[config.mk]
export PLATFORM = asap7
export DESIGN_NAME = bmnc_stream_setop
export DESIGN_NICKNAME = d
export VERILOG_FILES = /design/src/rtl/bmnc_pkg.sv /design/src/rtl/bmnc_cas_stage.sv /design/src/rtl/bmnc_stream_setop.sv
export SDC_FILE = /design/constraint.sdc
export NUM_CORES = 2
export LEC_CHECK = 0
export BUFFER_PORTS_ARGS = -buffer_cell BUFx2_ASAP7_75t_R
export CORE_MARGIN = 1
export CORE_UTILIZATION = 55
export CORNER = BC
export CTS_CLUSTER_DIAMETER = 25
export DETAILED_ROUTE_END_ITERATION = 16
export HOLD_SLACK_MARGIN = 10.0
export PLACE_DENSITY = 0.74
export SLEW_MARGIN = 20
export SYNTH_ARGS = -nofsm -noshare
export SYNTH_HDL_FRONTEND = slang
export SYNTH_HIERARCHICAL = 1
export SYNTH_MINIMUM_KEEP_SIZE = 0
export SYNTH_SLANG_ARGS = --single-unit
[constraint.sdc]
# times in ps, capacitances in fF
create_clock -name clk_i -period 530 [get_ports clk_i]
set_input_delay 79.5 -clock clk_i [delete_from_list [all_inputs] [get_ports clk_i]]
set_output_delay 79.5 -clock clk_i [all_outputs]
set_load 2 [all_outputs]
[src/rtl/bmnc_pkg.sv]
// Shared definitions for the bitonic-merge set engine: tagged width, mode codes and
// the width helper used to size the element count.
package bmnc_pkg;

   localparam logic MODE_INTERSECT = 1'b0;
   localparam logic MODE_UNION     = 1'b1;

   // Tagged element = {invalid flag, value}
   function automatic int tag_w(input int ew);
      return ew + 1;
   endfunction

   function automatic int clog2(input int v);
      int r;
      r = 0;
      while ((1 << r) < v) r++;
      return r;
   endfunction

endpackage

[src/rtl/bmnc_cas_stage.sv]
// One registered compare-and-swap layer of the bitonic half-cleaner network; pairs
// (i, i+DIST) with bit DIST of i clear, smaller element goes to the lower slot.
module bmnc_cas_stage import bmnc_pkg::*; #(
   parameter int N2   = 16,
   parameter int DIST = 8,
   parameter int EW1  = 17
) (
   input  logic                     clk_i,
   input  logic                     reset_i,
   input  logic                     en_i,
   input  logic                     vld_i,
   input  logic                     mode_i,
   input  logic [N2-1:0][EW1-1:0]   data_i,
   output logic                     vld_o,
   output logic                     mode_o,
   output logic [N2-1:0][EW1-1:0]   data_o
);

   logic [EW1-1:0] data_d [N2];
   logic [N2-1:0][EW1-1:0] data_q;
   logic vld_q, mode_q;

   for (genvar i = 0; i < N2; i++) begin : g_cas
      if (((i / DIST) % 2) == 0) begin : g_pair
         logic swap;
         assign swap = data_i[i] > data_i[i+DIST];
         assign data_d[i]      = swap ? data_i[i+DIST] : data_i[i];
         assign data_d[i+DIST] = swap ? data_i[i]      : data_i[i+DIST];
      end
   end

   always_ff @(posedge clk_i) begin
      if (reset_i) begin
         vld_q <= 1'b0;
      end else if (en_i) begin
         vld_q  <= vld_i;
         mode_q <= mode_i;
         for (int i = 0; i < N2; i++) data_q[i] <= data_d[i];
      end
   end

   assign vld_o  = vld_q;
   assign mode_o = mode_q;
   assign data_o = data_q;

endmodule

[src/rtl/bmnc_stream_setop.sv]
// Streaming set engine: bitonic merge of two sorted lists, neighbour-equality check,
// then compaction into a left-aligned intersection or de-duplicated union.
module bmnc_stream_setop import bmnc_pkg::*; #(
   parameter  int N     = 8,
   parameter  int LOG_N = 3,
   parameter  int EW    = 16,
   localparam int CW    = clog2(2*N + 1)
) (
   input  logic                clk_i,
   input  logic                reset_i,
   input  logic                in_valid_i,
   output logic                in_ready_o,
   input  logic                in_mode_i,
   input  logic [N*EW-1:0]     in_a_i,
   input  logic [N-1:0]        in_a_mask_i,
   input  logic [N*EW-1:0]     in_b_i,
   input  logic [N-1:0]        in_b_mask_i,
   output logic                out_valid_o,
   input  logic                out_ready_i,
   output logic [2*N*EW-1:0]   out_data_o,
   output logic [2*N-1:0]      out_mask_o,
   output logic [CW-1:0]       out_count_o
);

   localparam int N2     = 2 * N;
   localparam int EW1    = tag_w(EW);
   localparam int STAGES = LOG_N + 1;

   logic en;
   logic out_valid_q;
   logic [STAGES:0] vld_pipe, mode_pipe;
   logic [N2-1:0][EW1-1:0] sdat [STAGES+1];

   assign en         = !out_valid_q || out_ready_i;
   assign in_ready_o = en;

   // Invalid slots get a zero payload so each half stays monotonic and the
   // concatenation is truly bitonic; tagged slots are never kept, so no value is lost.
   always_comb begin
      sdat[0] = '0;
      for (int i = 0; i < N; i++) begin
         sdat[0][i]      = in_a_mask_i[i] ? {1'b0, in_a_i[i*EW +: EW]} : {1'b1, {EW{1'b0}}};
         sdat[0][N2-1-i] = in_b_mask_i[i] ? {1'b0, in_b_i[i*EW +: EW]} : {1'b1, {EW{1'b0}}};
      end
   end
   assign vld_pipe[0]  = in_valid_i;
   assign mode_pipe[0] = in_mode_i;

   for (genvar s = 0; s < STAGES; s++) begin : g_stage
      bmnc_cas_stage #(.N2(N2), .DIST(N >> s), .EW1(EW1)) u_cas (
         .clk_i   (clk_i),
         .reset_i (reset_i),
         .en_i    (en),
         .vld_i   (vld_pipe[s]),
         .mode_i  (mode_pipe[s]),
         .data_i  (sdat[s]),
         .vld_o   (vld_pipe[s+1]),
         .mode_o  (mode_pipe[s+1]),
         .data_o  (sdat[s+1])
      );
   end

   // Neighbourhood check
   logic [N2-1:0] tag, eq, eq_prev, keep_d, chk_keep_q;
   logic [N2-1:0][EW-1:0] chk_dat_d, chk_dat_q;
   logic chk_vld_q;

   always_comb begin
      tag       = '0;
      eq        = '0;
      chk_dat_d = '0;
      for (int i = 0; i < N2; i++) begin
         tag[i]       = sdat[STAGES][i][EW1-1];
         chk_dat_d[i] = sdat[STAGES][i][EW-1:0];
      end
      for (int i = 0; i < N2-1; i++)
         eq[i] = (sdat[STAGES][i] == sdat[STAGES][i+1]) && !tag[i] && !tag[i+1];
      eq_prev = {eq[N2-2:0], 1'b0};
      keep_d  = (mode_pipe[STAGES] == MODE_UNION) ? (~tag & ~eq_prev) : eq;
   end

   always_ff @(posedge clk_i) begin
      if (reset_i) begin
         chk_vld_q <= 1'b0;
      end else if (en) begin
         chk_vld_q  <= vld_pipe[STAGES];
         chk_keep_q <= keep_d;
         chk_dat_q  <= chk_dat_d;
      end
   end

   // Compaction: running keep count is the destination slot
   logic [N2-1:0][EW-1:0] out_data_d, out_data_q;
   logic [N2-1:0]         out_mask_d, out_mask_q;
   logic [CW-1:0]         out_count_d, out_count_q;
   logic [LOG_N:0]        idx;

   always_comb begin
      out_data_d  = '0;
      out_mask_d  = '0;
      out_count_d = '0;
      idx         = '0;
      for (int i = 0; i < N2; i++) begin
         if (chk_keep_q[i]) begin
            out_data_d[idx] = chk_dat_q[i];
            out_mask_d[idx] = 1'b1;
            idx             = idx + 1'b1;
            out_count_d     = out_count_d + 1'b1;
         end
      end
   end

   always_ff @(posedge clk_i) begin
      if (reset_i) begin
         out_valid_q <= 1'b0;
         out_data_q  <= '0;
         out_mask_q  <= '0;
         out_count_q <= '0;
      end else if (en) begin
         out_valid_q <= chk_vld_q;
         out_data_q  <= out_data_d;
         out_mask_q  <= out_mask_d;
         out_count_q <= out_count_d;
      end
   end

   assign out_valid_o = out_valid_q;
   assign out_data_o  = out_data_q;
   assign out_mask_o  = out_mask_q;
   assign out_count_o = out_count_q;

endmodule
==> flow_summary_export.csv <==
group,metric,value,unit
status,outcome,"finished, violations left",
status,failed_checks,"setup timing",
timing,timing.setup.tns,-0.6055,ps
timing,period_share,100.1,%
grt,grt_start_max_net_pins,109,
synthesis,dominant_cell_by_count_in_the_synthesized_netlist,"INVx1_ASAP7_75t_R",
drt,post_drt_wl_per_cell,3.661,um
synthesis,syn-cell-area,1728,um^2
critical_path,required,611,ps
die,number_of_rows_in_the_core_area,207,
timing,final.min_clock_period,530.4,ps
drt,drt_first_iter_violations,5380,
timing,finalSetupViolCount,3,
synthesis,dominantRegCellSynth,"DFFHQNx1_ASAP7_75t_R",
drt,route.antenna.remaining_nets,0,
finish,multiInputGateArea,1057,um^2
pwr,power.share.switching,39.57,%
min_path,holdCritPathClass,"input pin to flop",
clocking,clkLatencyLatePin,104,ps
finish,sequential_cell_area,480.0,um^2
finish,antenna_fix_cells,0,
drt,sum_of_m3_wire_segment_lengths_after_detailed_routing,24.64,mm
timing,report.final.slew_viol_count,0,
critical_path,crit_path_start,"chk_keep_q[3]$_DFFE_PP_",
drt,dr_wl_m4,9.005,mm
drt,detail_route.wirelength,54.37,mm
grt,grt-ovfl-total,0,
timing,fmax,1.885,GHz
synthesis,synth_cells,14190,
clocking,tritoncts_clock_tree,"done",
die,fp.coreArea,3130,um^2
die,chipHeight,58.05,um
drt,drt-vias-per-instance,9.698,
place,placed_cells_incl_taps,14340,
synthesis,ys.warnings.count,36,
pwr,p_switching,12.29,mW
synthesis,synth_area_leaders,"DFFHQNx1_ASAP7_75t_R (28%), OA211x2_ASAP7_75t_R (6.5%), INVx1_ASAP7_75t_R (5.7%)",
synthesis,syn-mean-instance-area,0.1218,um^2
clocking,buffers_from_clock_root_to_sink_at_most,4,
critical_path,worst_setup_path_end_kind,"flop",
finish,drive_above_1_share,38.93,%
min_path,min-delay-start,"in_a_i[58]",
finish,fin_cells,14850,
timing,worstMarginPinSlew,299.1,ps
clocking,cts.root.buffer_cell,"BUFx16f_ASAP7_75t_R",
grt,first_global_vias,116700,
critical_path,crit_path_start_kind,"flop",
run,max_cap_viol_count,0,
pwr,pwr-share-seq,30.7,%
grt,grt_use_total,18.23,%
pwr,cell_internal_power,18.76,mW
critical_path,arrival,611,ps
place,count_of_input_and_output_buffers,555,
critical_path,regToRegStartpoint,"chk_keep_q[3]$_DFFE_PP_",
clocking,cts_made_buffers,92,
die,die_width,58.05,um
finish,finish.net_count,14440,
synthesis,ys_seq_area_share,27.78,%
pwr,power.ir.vdd_worst,8.560,mV
pwr,combPwrFrac,54.1,%
grt,grt_pass1_wl,75.44,mm
clocking,cts_max_level,3,
clocking,cts.sink_count,1646,
die,die_area,3369,um^2
timing,fin_worst_skew,15.08,ps
finish,total_of_fill_cells_in_the_finished_design,15840,
pwr,power.static_leakage,1131,nW
critical_path,path_class,"flop to flop",
finish,syn2layout_area_growth,4.065,%
synthesis,area_share_of_the_leading_cell_type_in_the_synthesized_netlist,27.78,%
synthesis,postSynth.asyncResetShare,0,%
pwr,part_of_the_power_in_the_clock_network,15.2,%
synthesis,synth_nets,14460,
synthesis,ys_top_cells_by_count,"INVx1_ASAP7_75t_R (2236), DFFHQNx1_ASAP7_75t_R (1646), BUFx2_ASAP7_75t_R (1151), OA211x2_ASAP7_75t_R (969), AO21x1_ASAP7_75t_R (961)",
synthesis,synth_largest_area_cell,"DFFHQNx1_ASAP7_75t_R",
pwr,power_density,17270,nW/um^2
critical_path,cp_max_fo,17,
die,boundaryPins,556,
drt,drcViolationCount,0,
place,dp.final_hpwl,40.14,mm
place,gp_congestion,0.7356,
timing,post-route-worst-setup-slack,-0.4118,ps
timing,finalHoldViolations,0,
timing,relative_max_transition_margin,6.522,%
drt,vias,144000,
drt,top_layer,"M7",
synthesis,synth.ff_latch_count,1646,
drt,detail_route.first_pass.iterations,6,
pwr,power,31.05,mW
die,initial_core_util,55.20,%
drt,wl_m2,16.84,mm
synthesis,synth_cell_type_count,56,
clocking,clk_transition_reported_paths,19,ps
## flip-flops by register name (all words and copies together) (netlist names)
register and cells:
out_valid_o 1, out_data_o 256, g_stage.u_cas/vld_o 4, chk_keep_q 16, chk_dat_q 256, g_stage.u_cas/data_o 1088
out_mask_o 16, out_count_o 4, g_stage.u_cas/mode_o 4, chk_vld_q 1
## what timing repair did
action	CTS	global route
endpoints found under the setup margin	114	184
hold buffers	335	0
gates cloned	0	1
endpoints found under the hold margin	189	0
gates resized for setup	6	12
setup buffers	0	14
pin swaps	0	5
## metrics by stage
stage	hold WS [ps]	setup slack (ps)	cell area (um^2)	utilization (%)
2_1_floorplan	34.24	50.09	1728	-
3_3_place_gp	35.51	-9.816	1715	54.79
3_5_place_dp	35.50	-15.74	1717	54.85
4_1_cts	10.01	4.246	1795	57.37
5_1_grt	18.41	-0.3377	1798	57.44
6_report	25.02	-0.4118	1798	57.44
## layer usage
| metal | vias up | GRT usage [%] |
|---|---|---|
| M1 | 50540 | - |
| M4 | 2200 | 6.288 |
| M5 | 183 | 6.998 |
| M6 | 32 | 0.2140 |
| M2 | 76360 | 41.01 |
| M7 | - | 0.4837 |
| M3 | 14730 | 34.88 |
## logic make-up after synthesis
logic type	count (synthesis)	share of synthesized area [%]
AO/OA/AOI/OAI	4945	36.96
XOR/XNOR	546	5.129
adder cells (fa/ha/maj)	100	0.7595
buffers and inverters	3493	11.11
flip-flops	1646	27.78
AND/OR/NAND/NOR	3456	18.26
## path summary, 6_finish.rpt
| check | endpoint | slack, ps | depth (start not counted) |
|---|---|---|---|
| worst max-delay path | out_data_o[230]$_SDFFE_PP0P_ | -0.4 | 15 |
| worst min-delay path | g_stage[0].u_cas/data_o[197]$_DFFE_PP_ | 25 | 4 |
| worst max register to register | out_data_o[230]$_SDFFE_PP0P_ | -0.4 | 15 |
| worst min register to register | out_mask_o[15]$_SDFFE_PP0P_ | 35 | 1 |
## cell usage in the layout, fill, tap and decap left out, types with 38 or more instances in the layout
cell	instances
OA31x2_ASAP7_75t_R	227
NAND2x1_ASAP7_75t_R	304
AO22x1_ASAP7_75t_R	124
OA21x2_ASAP7_75t_R	928
NOR2x1_ASAP7_75t_R	354
OA211x2_ASAP7_75t_R	969
MAJx2_ASAP7_75t_R	100
AO221x1_ASAP7_75t_R	367
AND2x2_ASAP7_75t_R	625
DFFHQNx1_ASAP7_75t_R	1642
BUFx2_ASAP7_75t_R	897
BUFx3_ASAP7_75t_R	189
OR3x1_ASAP7_75t_R	588
OR2x2_ASAP7_75t_R	282
OAI21x1_ASAP7_75t_R	96
AOI221x1_ASAP7_75t_R	240
AOI211x1_ASAP7_75t_R	81
AO221x2_ASAP7_75t_R	93
OA22x2_ASAP7_75t_R	157
BUFx6f_ASAP7_75t_R	48
AND4x1_ASAP7_75t_R	310
AOI21x1_ASAP7_75t_R	83
INVx1_ASAP7_75t_R	2230
OA222x2_ASAP7_75t_R	201
AOI22x1_ASAP7_75t_R	193
NOR3x1_ASAP7_75t_R	38
OR4x1_ASAP7_75t_R	218
XNOR2x2_ASAP7_75t_R	347
XOR2x2_ASAP7_75t_R	128
XNOR2x1_ASAP7_75t_R	71
AO21x1_ASAP7_75t_R	960
OAI22x1_ASAP7_75t_R	56
AO211x2_ASAP7_75t_R	102
AND3x1_ASAP7_75t_R	658
BUFx24_ASAP7_75t_R	100
## worst max-delay path, stage by stage (launching register included)
cell	delay [ps]
DFFHQNx2_ASAP7_75t_R	55
XOR2x2_ASAP7_75t_R	29
XNOR2x1_ASAP7_75t_R	21
BUFx6f_ASAP7_75t_R	19
OA211x2_ASAP7_75t_R	26
OR4x1_ASAP7_75t_R	27
OR4x2_ASAP7_75t_R	42
XNOR2x1_ASAP7_75t_R	29
XNOR2x1_ASAP7_75t_R	28
XNOR2x2_ASAP7_75t_R	38
XNOR2x1_ASAP7_75t_R	29
OR2x6_ASAP7_75t_R	26
OR3x2_ASAP7_75t_R	41
OR3x2_ASAP7_75t_R	45
OA222x2_ASAP7_75t_R	34
AOI211x1_ASAP7_75t_R	11
## power by group through the flow
stage | clock, mW | combinational [mW] | sequential [mW]
global route | 4.84 | 17.2 | 9.51
CTS | 4.71 | 16.4 | 9.42
detailed placement | 0 | 16.3 | 9.58
global placement | 0 | 16.2 | 9.58
finish | 4.73 | 16.8 | 9.53
floorplan | 0 | 14.8 | 8.53
## area by class of cell
type / instances / area share (%)
clock buffer: 136 / 2.814
clock inverter: 27 / 0.2052
inverter: 2238 / 5.455
multi-input combinational: 9048 / 58.79
sequential: 1646 / 26.70
tap: 623 / 1.010
timing repair buffer: 1135 / 5.030
(Power assumes the default switching activity.)
